==> src/rtl/edge_detector_bank.sv <==
// edge_detector_bank: per-channel input synchroniser, debouncer and qualified edge-event detector
// Ports:
//   clk            rising-edge clock for all state
//   async_reset    active-low asynchronous reset; release must be synchronous to clk
//   signal_input   raw asynchronous inputs, one bit per channel
//   edge_mode      two bits per channel: bit 0 enables rising, bit 1 enables falling events
//   event_clear    per-channel clear of event_pending (a simultaneous new event wins)
//   signal_level   debounced level per channel
//   signal_output  one-cycle pulse after a qualified debounced level change
//   event_pending  sticky per-channel flag set by each pulse
module edge_detector_bank #(
    parameter int CHANNELS        = 4,
    parameter int SYNC_STAGES     = 2,
    parameter int DEBOUNCE_CYCLES = 4
) (
    input  logic                  clk,
    input  logic                  async_reset,
    input  logic [CHANNELS-1:0]   signal_input,
    input  logic [2*CHANNELS-1:0] edge_mode,
    input  logic [CHANNELS-1:0]   event_clear,
    output logic [CHANNELS-1:0]   signal_level,
    output logic [CHANNELS-1:0]   signal_output,
    output logic [CHANNELS-1:0]   event_pending
);
    localparam int CW = $clog2(DEBOUNCE_CYCLES + 1);
    localparam logic [CW-1:0] CNT_LAST = CW'(DEBOUNCE_CYCLES - 1);

    logic [SYNC_STAGES-1:0][CHANNELS-1:0] sync_q, sync_d;
    logic [CHANNELS-1:0][CW-1:0]          cnt_q, cnt_d;
    logic [CHANNELS-1:0]                  level_q, level_d, pulse_q, pulse_d, pend_q, pend_d;
    logic [CHANNELS-1:0]                  sync;

    assign sync = sync_q[SYNC_STAGES-1];

    always_comb begin
        sync_d  = {sync_q[SYNC_STAGES-2:0], signal_input};
        cnt_d   = '0;
        level_d = level_q;
        pulse_d = '0;
        for (int i = 0; i < CHANNELS; i++) begin
            // The counter only runs while the synchronised input disagrees with the accepted level;
            // any agreeing sample restarts the stability window.
            if (sync[i] != level_q[i]) begin
                if (cnt_q[i] == CNT_LAST) begin
                    level_d[i] = sync[i];
                    pulse_d[i] = sync[i] ? edge_mode[2*i] : edge_mode[2*i+1];
                end else begin
                    cnt_d[i] = cnt_q[i] + CW'(1);
                end
            end
        end
        pend_d = pulse_d | (pend_q & ~event_clear);
    end

    always_ff @(posedge clk or negedge async_reset) begin
        if (!async_reset) begin
            sync_q  <= '0;
            cnt_q   <= '0;
            level_q <= '0;
            pulse_q <= '0;
            pend_q  <= '0;
        end else begin
            sync_q  <= sync_d;
            cnt_q   <= cnt_d;
            level_q <= level_d;
            pulse_q <= pulse_d;
            pend_q  <= pend_d;
        end
    end

    assign signal_level  = level_q;
    assign signal_output = pulse_q;
    assign event_pending = pend_q;
endmodule

==> config.mk <==
export PLATFORM = ihp-sg13g2
export DESIGN_NAME = edge_detector_bank
export DESIGN_NICKNAME = d
export VERILOG_FILES = /design/src/rtl/edge_detector_bank.sv
export SDC_FILE = /design/constraint.sdc
export NUM_CORES = 1
export LEC_CHECK = 0
export BUFFER_PORTS_ARGS = -buffer_cell sg13g2_buf_2
export CELL_PAD_IN_SITES_DETAIL_PLACEMENT = 0
export CELL_PAD_IN_SITES_GLOBAL_PLACEMENT = 1
export CORE_AREA = 25 25 96 99
export DETAILED_ROUTE_END_ITERATION = 8
export DIE_AREA = 0 0 121 124
export MAX_ROUTING_LAYER = Metal4
export PLACE_DENSITY = 0.8
export SLEW_MARGIN = 20
export SYNTH_ARGS = -nofsm -noshare
export SYNTH_HDL_FRONTEND = slang
export SYNTH_SLANG_ARGS = --single-unit
export TNS_END_PERCENT = 20
==> constraint.sdc <==
create_clock -name clk -period 1.33 [get_ports clk]
set_input_delay 0.266 -clock clk [delete_from_list [all_inputs] [get_ports clk]]
set_output_delay 0.266 -clock clk [all_outputs]
set_load 0.02 [all_outputs]
==> run_results.csv, run 1 <==
group,metric,value,unit
outcome,status,"finished, final reports clean",
worst_setup_path,critPathBufInv,1,
cts,tritoncts,"built",
cts,cts_setup_buffers,0,
cts,clock_path_buffers,2,
layout,drive_gt1_share,33.1,%
layout,fin_nets,147,
drt,first_pass_iters,3,
timing,hold_viol_final,0,
synthesis,netlist_area,0.00217,sq mm
power_and_ir_drop,powerDensity,964,mW/mm^2
cts,cts_hold_buf,0,
power_and_ir_drop,max-vdd-ir-drop,6080,uV
timing,tns,0,ns
worst_setup_path,rr_endpoint,"event_pending[0]",
synthesis,synth_nets,102,
cts,h-tree-depth,3,
global_routing,grt_max_degree,9,
power_and_ir_drop,total_power,2.51,mW
hold_path,holdCritPathClass,"in2reg",
worst_setup_path,critical_path_class,"reg2out",
worst_setup_path,cp.arrival,0.56,ns
worst_setup_path,rr_startpoint,"cnt_q[0]",
floorplanning,dieArea,0.0150,sq mm
placed_design,gp_congestion,0.640,
worst_setup_path,path_cells,"buf_2",
timing,drv_fanout,0,
drt,wl_per_cell,25.2,um
power_and_ir_drop,power.static_leakage,169,nW
timing,fin_crit_sh,62.3,%
synthesis,yosys_warnings,1,
job,cap_violations,0,
timing,rsz0062_at_grt,"false",
placed_design,dpl_cell_area,0.00247,sq mm
worst_setup_path,path_delay_family,"flip-flops",
worst_setup_path,slowest_stage,"dfrbpq_1",
timing,timing.fmax,1210,MHz
synthesis,syn_area_per_cell,25.8,sq um
drt,vias,701,
timing,relSlewSlack,91.4,%
hold_path,hp-start,"signal_input[3]",
worst_setup_path,critPathMaxFanout,5,
placed_design,numPortBuffers,29,
floorplanning,nWellTaps,0,
synthesis,synthTopCellsByCount,"dfrbpq_1 (32), nand3b_1 (12), nand2b_1 (8), nor2_1 (8), xnor2_1 (8)",
hold_path,whs_endpoint,"sync_d[7]",
worst_setup_path,r2r_cells,3,
placed_design,hpwl,2.54,mm
layout,fin_util,51.3,%
worst_setup_path,endpoint_kind,"primary output",
layout,stdcell_area,0.00260,sq mm
synthesis,ys.flop_type,"dfrbpq_1",
worst_setup_path,critPathRequiredTime,1.06,ns
cts,path_clk_slew,0.04,ns
drt,drcViolationCount,0,
cts,clock-sinks,32,
floorplanning,die_h,124,um
synthesis,synth_area_leaders,"dfrbpq_1 (72%), nand3b_1 (7.0%), xnor2_1 (5.4%), mux2_1 (3.3%), nand2b_1 (3.3%)",
timing,skew,0.00519,ns
synthesis,netlist_instances,84,
worst_setup_path,reg2reg_setup_slack,0.65,ns
drt,viasPerCell,5.52,
global_routing,overflow,0,
drt,postRouteAntennaNets,0,
global_routing,grt_pass1_wl,4.97,mm
synthesis,synth.distinct_cells,9,
global_routing,antenna_found_initial,0,
cts,cts.root.buffer_cell,"buf_4",
timing,final.min_clock_period,0.828,ns
hold_path,whs_path_depth,1,
layout,insertedDiodeCount,0,
floorplanning,start_util,42.8,%
cts,clk_latency,0.21,ns
floorplanning,core,0.00507,sq mm
global_routing,grt_use_total,4.26,%
worst_setup_path,slowest_delay,0.23,ns
synthesis,ys_seq_area_share,72.2,%
floorplanning,pin_count,30,
synthesis,yosys.area.top_type_share,72.2,%
timing,hold_slack,0.146,ns
worst_setup_path,startpoint_type,"register",
timing,setup_viol,0,
synthesis,yosys.area.top_type,"dfrbpq_1",
synthesis,yosys_register_bits,32,
drt,wl,3.20,mm
timing,slew_viol_final,0,
cts,cts_inserted_buffers,9,
cts,postCtsResizedCells,0,
drt,drtIter0Drc,42,
timing,tightest_slew,0.215,ns
global_routing,grt_pass1_vias,767,
layout,syn2layout_area_growth,19.8,%
synthesis,synth.most_common_cell,"dfrbpq_1",
floorplanning,rows,19,
floorplanning,dieWidth,121,um
registers in the layout (all words and copies together), names as in the netlist:
name	cells
cnt_q	12
sync_d	4
signal_output	4
sync	4
event_pending	4
signal_level	4
worst max-delay path by stage:
stage | startpoint | endpoint | slack (ns) | cells past startpoint
floorplan | signal_level[3] | cnt_q[11] | 0.69 | 3
global placement | async_reset | signal_output[1] | 0.57 | 2
detailed placement | async_reset | event_pending[0] | 0.55 | 2
CTS | signal_level[0] | signal_level[0] | 0.49 | 1
global route | signal_level[0] | signal_level[0] | 0.45 | 1
finish | signal_level[0] | signal_level[0] | 0.50 | 1
where the power goes:
part / internal [mW] / total, mW / switching [mW]
sequential: 1.56 / 1.67 / 0.113
clock: 0.247 / 0.447 / 0.200
combinational: 0.201 / 0.390 / 0.189
total: 2.01 / 2.51 / 0.502
kinds of logic after synthesis:
kind of cell,Yosys count,synth area share [%]
DFF,32,72.2
xor gates and xnor gates,8,5.35
muxes,4,3.34
AOI/OAI and AO/OA,8,4.35
and+or+nand+nor,32,14.7
area by class of cell:
type	count	area, sq um
sequential	32	1570
fill	288	2470
clock buffer	9	131
multi-input combinational	52	602
timing repair buffer	34	299
cell usage in the layout, fill, tap and decap left out:
cell	instances
buf_4	9
xnor2_1	8
dfrbpq_1	32
a21oi_2	4
buf_2	29
a21oi_1	4
and2_1	4
nor2_1	8
nand2b_1	8
nand3b_1	12
mux2_1	4
buf_1	5
per-stage QoR:
| step | setup slack [ns] | cells |
|---|---|---|
| floorplan | 0.692 | 84 |
| global placement | 0.567 | 118 |
| detailed placement | 0.547 | 118 |
| CTS | 0.491 | 127 |
| global route | 0.454 | 127 |
| finish | 0.502 | 127 |
routing by layer:
| layer | vias to the layer above | wire (um) | track usage (%) |
|---|---|---|---|
| Metal2 | 301 | 1790 | 7.65 |
| Metal1 | 400 | - | - |
| Metal3 | 0 | 1410 | 4.96 |
| Metal5 | - | 0 | - |
| Metal4 | 0 | 0 | 0 |
Note: power is estimated with default switching activity, not from simulation.
==> inputs of run 2 (changes only) <==
ABC_AREA = 1   (was unset)
CORE_AREA = 25 25 99 102   (was 25 25 96 99)
DIE_AREA = 0 0 124 127   (was 0 0 121 124)
PLACE_DENSITY = 0.77   (was 0.8)
clock period = 0.8 ns   (was 1.33 ns; I/O delays follow)
==> run 2 against run 1 <==
Final cell count is 19% higher. Clock power up 69%. Sequential power grew 63%. Register-to-register slack worse by 0.51 ns. Worst hold slack worse by 0.11 ns. Total power grew 64%. Die area rose by 5.0%. Non-clock buffer count did not move. Via count grew 12%. Core utilization shrank 1.1 points. Critical endpoint is now signal_level[2]. Highest routed layer unchanged.
==> run_results.csv, run 2 <==
group,metric,value,unit
timing,setup_viol,0,
power_and_ir_drop,total_power,4.10,mW
cts,cts_hold_buf,0,
cts,clock-sinks,32,
layout,multiInputGateArea,544,sq um
layout,regMostFlops,"cnt_q",
floorplanning,start_util,41.7,%
global_routing,antenna_found_initial,0,
hold_path,whs_path_depth,1,
global_routing,grt_pass1_wl,5.67,mm
cts,path_clk_slew,0.04,ns
floorplanning,die_h,127,um
drt,viasPerCell,5.19,
timing,tns,0,ns
timing,relSlewSlack,90.6,%
worst_setup_path,rr_endpoint,"cnt_q[10]",
drt,drcViolationCount,0,
power_and_ir_drop,power.static_leakage,177,nW
synthesis,syn_area_per_cell,20.4,sq um
outcome,status,"finished, final reports clean",
worst_setup_path,path_cells,"buf_2",
worst_setup_path,slowest_stage,"dfrbpq_1",
power_and_ir_drop,max-vdd-ir-drop,40100,uV
synthesis,yosys.area.top_type_share,71.3,%
drt,drtIter0Drc,22,
floorplanning,core,0.00527,sq mm
cts,cts_inserted_buffers,9,
hold_path,holdCritPathClass,"in2reg",
layout,final_cell_mix,"dfrbpq_1 (32), buf_2 (31), inv_1 (16), nand2_1 (16), nor2_1 (12)",
floorplanning,rows,19,
timing,fin_crit_sh,87.1,%
global_routing,grt_pass1_vias,913,
global_routing,grt_use_total,4.69,%
synthesis,synth_area_leaders,"dfrbpq_1 (71%), nand2_1 (5.3%), inv_1 (4.0%), nor2_1 (4.0%), xor2_1 (2.6%)",
worst_setup_path,critPathBufInv,1,
hold_path,whs_endpoint,"sync_d[5]",
cts,cts_setup_buffers,0,
power_and_ir_drop,intPower,3.26,mW
layout,final_common_cell,"dfrbpq_1",
floorplanning,dieArea,0.0157,sq mm
layout,fin_nets,171,
floorplanning,nWellTaps,0,
worst_setup_path,reg2reg_setup_slack,0.14,ns
placed_design,numPortBuffers,29,
layout,n_fill_cell,310,
worst_setup_path,slowest_delay,0.21,ns
placed_design,gp_congestion,0.638,
power_and_ir_drop,p_seq_share,66.7,%
synthesis,ys_seq_area_share,71.3,%
layout,largest_reg_flops,12,
global_routing,grt_max_degree,9,
cts,clock_path_buffers,2,
power_and_ir_drop,powerDensity,1550,mW/mm^2
layout,seqCellArea,0.00157,sq mm
synthesis,yosys_register_bits,32,
drt,wl_per_cell,23.1,um
timing,timing.fmax,1440,MHz
synthesis,yosys_warnings,1,
drt,wl,3.49,mm
hold_path,hp-start,"signal_input[1]",
power_and_ir_drop,combPwrFrac,14.9,%
cts,clk_latency,0.21,ns
cts,postCtsResizedCells,0,
drt,vias,784,
worst_setup_path,cp.arrival,0.54,ns
drt,postRouteAntennaNets,0,
worst_setup_path,rr_startpoint,"sync[3]",
worst_setup_path,critPathMaxFanout,3,
synthesis,synthTopCellsByCount,"dfrbpq_1 (32), inv_1 (16), nand2_1 (16)",
layout,syn2layout_area_growth,20.5,%
floorplanning,dieWidth,124,um
power_and_ir_drop,clkPwrFrac,18.4,%
cts,cts.root.buffer_cell,"buf_4",
global_routing,overflow,0,
synthesis,netlist_instances,108,
synthesis,yosys.area.top_type,"dfrbpq_1",
worst_setup_path,startpoint_type,"register",
timing,hold_viol_final,0,
timing,rsz0062_at_grt,"false",
cts,h-tree-depth,3,
timing,hold_slack,0.0331,ns
power_and_ir_drop,p_sw_share,20.6,%
layout,insertedDiodeCount,0,
worst_setup_path,r2r_cells,3,
placed_design,hpwl,2.83,mm
synthesis,netlist_area,0.00220,sq mm
synthesis,synth.distinct_cells,12,
power_and_ir_drop,power.net_switching,0.843,mW
timing,final.min_clock_period,0.697,ns
timing,slew_viol_final,0,
layout,fin_util,50.2,%
layout,stdcell_area,0.00265,sq mm
synthesis,synth_nets,126,
worst_setup_path,path_delay_family,"flip-flops",
worst_setup_path,critical_path_class,"reg2out",
timing,skew,0.00343,ns
timing,drv_fanout,0,
synthesis,ys.flop_type,"dfrbpq_1",
timing,tightest_slew,0.237,ns
layout,drive_gt1_share,32.5,%
worst_setup_path,critPathRequiredTime,0.64,ns
synthesis,synth.most_common_cell,"dfrbpq_1",
job,cap_violations,0,
placed_design,dpl_cell_area,0.00252,sq mm
drt,first_pass_iters,4,
floorplanning,pin_count,30,
cts,tritoncts,"built",
worst_setup_path,endpoint_kind,"primary output",
[run 2: cell count changes in the layout (fill, tap and decap cells not counted), sizes merged, moves of 8 or more]
cell    change
nand3b     -12
inv        +16
nand2      +20
xnor2       -8
nor2        +8
[run 2: cells by family (layout without fill, tap and decap cells)]
family / after synthesis / after routing / share of synthesized area, %
AO/OA/AOI/OAI: 4 / 4 / 1.65
XOR/XNOR: 4 / 4 / 2.64
buffers and inverters: 16 / 59 / 3.96
flip-flops: 32 / 32 / 71.3
AND/OR/NAND/NOR: 52 / 52 / 20.5
[run 2: power by group through the flow]
stage	Combinational, mW	Clock [mW]	Sequential [mW]
2_1_floorplan	0.303	0	2.81
3_3_place_gp	0.596	0	2.74
3_5_place_dp	0.624	0	2.76
4_1_cts	0.628	0.780	2.74
5_1_grt	0.702	0.843	2.76
6_report	0.612	0.754	2.73
[run 2: through the flow]
stage	instances	setup WS, ns
final	151	0.103
after global routing	151	0.0338
after CTS	151	0.0921
after floorplan	108	0.157
after detailed placement	142	0.0153
after global placement	140	0.159
[run 2: how the worst max path moves through the flow]
stage                     slack (ns)  cells after the start       startpoint                to
after floorplan                 0.16                      3  signal_level[0]  event_pending[0]
after global placement          0.16                      3          sync[2]  signal_output[2]
after detailed placement        0.02                      3      async_reset         cnt_q[11]
after CTS                       0.09                      1  signal_level[2]   signal_level[2]
after global routing            0.03                      3          sync[3]         cnt_q[10]
final                           0.10                      1  signal_level[2]   signal_level[2]
[run 2: worst reg2reg max path, delay by kind of cell (launching register included)]
family,cells,stage delay [ns]
buffers and inverters,1,0.08
XOR/XNOR,1,0.16
AND/OR/NAND/NOR,1,0.08
flip-flops,1,0.21
[run 2: layout make-up]
| cell class | count | share of cell area [%] |
|---|---|---|
| Sequential cell | 32 | 59.2 |
| Multi-Input combinational cell | 60 | 20.5 |
| Timing Repair Buffer | 34 | 12.1 |
| Inverter | 16 | 3.29 |
| Clock buffer | 9 | 4.93 |
[run 2: per-layer routing]
metal | global-route usage, % | routed length [um]
Metal5 | - | 0
Metal4 | 0 | 0
Metal3 | 5.73 | 1670
Metal2 | 7.99 | 1830
==> inputs of run 3 (changes only) <==
CELL_PAD_IN_SITES_DETAIL_PLACEMENT = unset   (was 0)
CELL_PAD_IN_SITES_GLOBAL_PLACEMENT = unset   (was 1)
CORE_AREA = 25 25 96 99   (was 25 25 99 102)
DIE_AREA = 0 0 121 124   (was 0 0 124 127)
PLACE_DENSITY = 0.69   (was 0.77)
==> run 3 against run 2 <==
Clock-buffer cell count is the same. Clock skew grew 0.00066 ns. Non-clock buffer count is 1 lower. Global-route usage grew 0.18 points. Sequential share of layout area is 0.081 points higher. Critical path depth is the same. Largest power group unchanged. Highest routed layer is now Metal4.
==> run_results.csv, run 3 (synthesis results as in run 2) <==
group,metric,value,unit
placed_design,gp_congestion,0.648,
drt,viasPerCell,5.28,
worst_setup_path,critical_path_class,"reg2out",
layout,multiInputGateArea,544,sq um
worst_setup_path,r2r_cells,3,
cts,tritoncts,"built",
worst_setup_path,endpoint_kind,"primary output",
worst_setup_path,critPathRequiredTime,0.64,ns
layout,n_fill_cell,290,
power_and_ir_drop,total_power,4.09,mW
drt,wl_metal3,1.52,mm
global_routing,overflow,0,
floorplanning,dieArea,0.0150,sq mm
hold_path,holdCritPathClass,"in2reg",
outcome,status,"finished, final reports clean",
global_routing,grt_pass1_vias,898,
timing,drv_fanout,0,
worst_setup_path,path_delay_family,"flip-flops",
floorplanning,start_util,43.4,%
timing,relSlewSlack,94.7,%
layout,syn2layout_area_growth,20.3,%
floorplanning,die_h,124,um
worst_setup_path,path_cells,"buf_2",
power_and_ir_drop,power.net_switching,0.836,mW
floorplanning,rows,19,
layout,finalNonFillerCells,150,
layout,fin_nets,170,
power_and_ir_drop,p_sw_share,20.4,%
worst_setup_path,slowest_delay,0.21,ns
floorplanning,core,0.00507,sq mm
global_routing,antenna_found_initial,0,
cts,path_clk_slew,0.04,ns
timing,slew_viol_final,0,
worst_setup_path,critPathLaunch,"signal_level[2]",
cts,cts.root.buffer_cell,"buf_4",
worst_setup_path,critPathBufInv,1,
drt,first_pass_iters,3,
placed_design,hpwl,2.78,mm
drt,vias,792,
global_routing,grt_use_total,4.87,%
power_and_ir_drop,power.static_leakage,165,nW
power_and_ir_drop,max-vdd-ir-drop,24200,uV
floorplanning,pin_count,30,
worst_setup_path,cp.arrival,0.54,ns
drt,drtIter0Drc,30,
worst_setup_path,rr_startpoint,"sync[3]",
layout,drive_gt1_share,33.3,%
placed_design,numPortBuffers,29,
worst_setup_path,rr_endpoint,"event_pending[3]",
layout,regMostFlops,"cnt_q",
timing,tightest_slew,0.134,ns
power_and_ir_drop,p_seq_share,66.8,%
placed_design,dp_cells,141,
drt,metal2_length,1.91,mm
timing,timing.fmax,1430,MHz
layout,final_cell_mix,"dfrbpq_1 (32), buf_2 (30), inv_1 (16), nand2_1 (16)",
worst_setup_path,slowest_stage,"dfrbpq_1",
timing,tns,0,ns
worst_setup_path,reg2reg_setup_slack,0.14,ns
cts,clock_path_buffers,2,
floorplanning,dieWidth,121,um
floorplanning,nWellTaps,0,
layout,final_common_cell,"dfrbpq_1",
timing,rsz0062_at_grt,"false",
power_and_ir_drop,intPower,3.26,mW
drt,routed-wl-metal4,11,um
timing,fin_crit_sh,87.4,%
drt,wl_per_cell,22.9,um
drt,postRouteAntennaNets,0,
cts,postCtsResizedCells,0,
layout,fin_util,52.2,%
cts,clock-sinks,32,
worst_setup_path,critPathMaxFanout,3,
cts,h-tree-depth,3,
cts,cts_setup_buffers,0,
worst_setup_path,endpoint,"signal_level[2]",
power_and_ir_drop,combPwrFrac,14.8,%
layout,seqCellArea,0.00157,sq mm
cts,clk_latency,0.21,ns
cts,cts_hold_buf,0,
global_routing,grt_max_degree,9,
drt,drcViolationCount,0,
job,cap_violations,0,
power_and_ir_drop,powerDensity,1550,mW/mm^2
timing,hold_slack,0.0381,ns
timing,skew,0.00408,ns
layout,largest_reg_flops,12,
layout,insertedDiodeCount,0,
timing,setup_viol,0,
timing,hold_viol_final,0,
worst_setup_path,startpoint_type,"register",
cts,cts_inserted_buffers,9,
worst_setup_path,crit_cells,1,
power_and_ir_drop,clkPwrFrac,18.4,%
global_routing,grt_pass1_wl,5.59,mm
timing,final.min_clock_period,0.699,ns
drt,wl,3.44,mm
-- run 3: per-stage QoR --
stage | area [sq um] | worst slack, ns
after floorplan | 2200 | 0.157
after CTS | 2650 | 0.0941
after detailed placement | 2510 | 0.144
final | 2650 | 0.101
after global placement | 2510 | 0.165
after global routing | 2650 | 0.0343
-- run 3: per-layer routing --
layer	share of wire, %	up-vias	track usage (%)
Metal5	0	-	-
Metal4	0.32	0	0
Metal3	44	4	5.40
Metal2	55	344	9.07
Metal1	-	444	-
-- run 3: worst min path at each step --
stage                     from        end  slack, ns  depth (start not counted)
2_1_floorplan        sync_d[4]    sync[0]       0.18                          0
3_5_place_dp         sync_d[7]    sync[3]       0.18                          0
5_1_grt        signal_input[1]  sync_d[5]       0.02                          1
6_report       signal_input[2]  sync_d[6]       0.04                          1
3_3_place_gp         sync_d[4]    sync[0]       0.19                          0
4_1_cts        signal_input[1]  sync_d[5]       0.03                          1
-- run 3: cell type report --
class	count	area share (%)
clock buffer	9	4.94
timing repair buffer	33	11.9
multi-input combinational	60	20.6
inverter	16	3.29
sequential	32	59.3
-- run 3: power by group through the flow --
| stage | sequential [mW] | clock [mW] | combinational, mW |
|---|---|---|---|
| after CTS | 2.74 | 0.778 | 0.620 |
| after detailed placement | 2.76 | 0 | 0.618 |
| after floorplan | 2.81 | 0 | 0.303 |
| final | 2.73 | 0.753 | 0.608 |
| after global placement | 2.75 | 0 | 0.597 |
| after global routing | 2.76 | 0.830 | 0.701 |
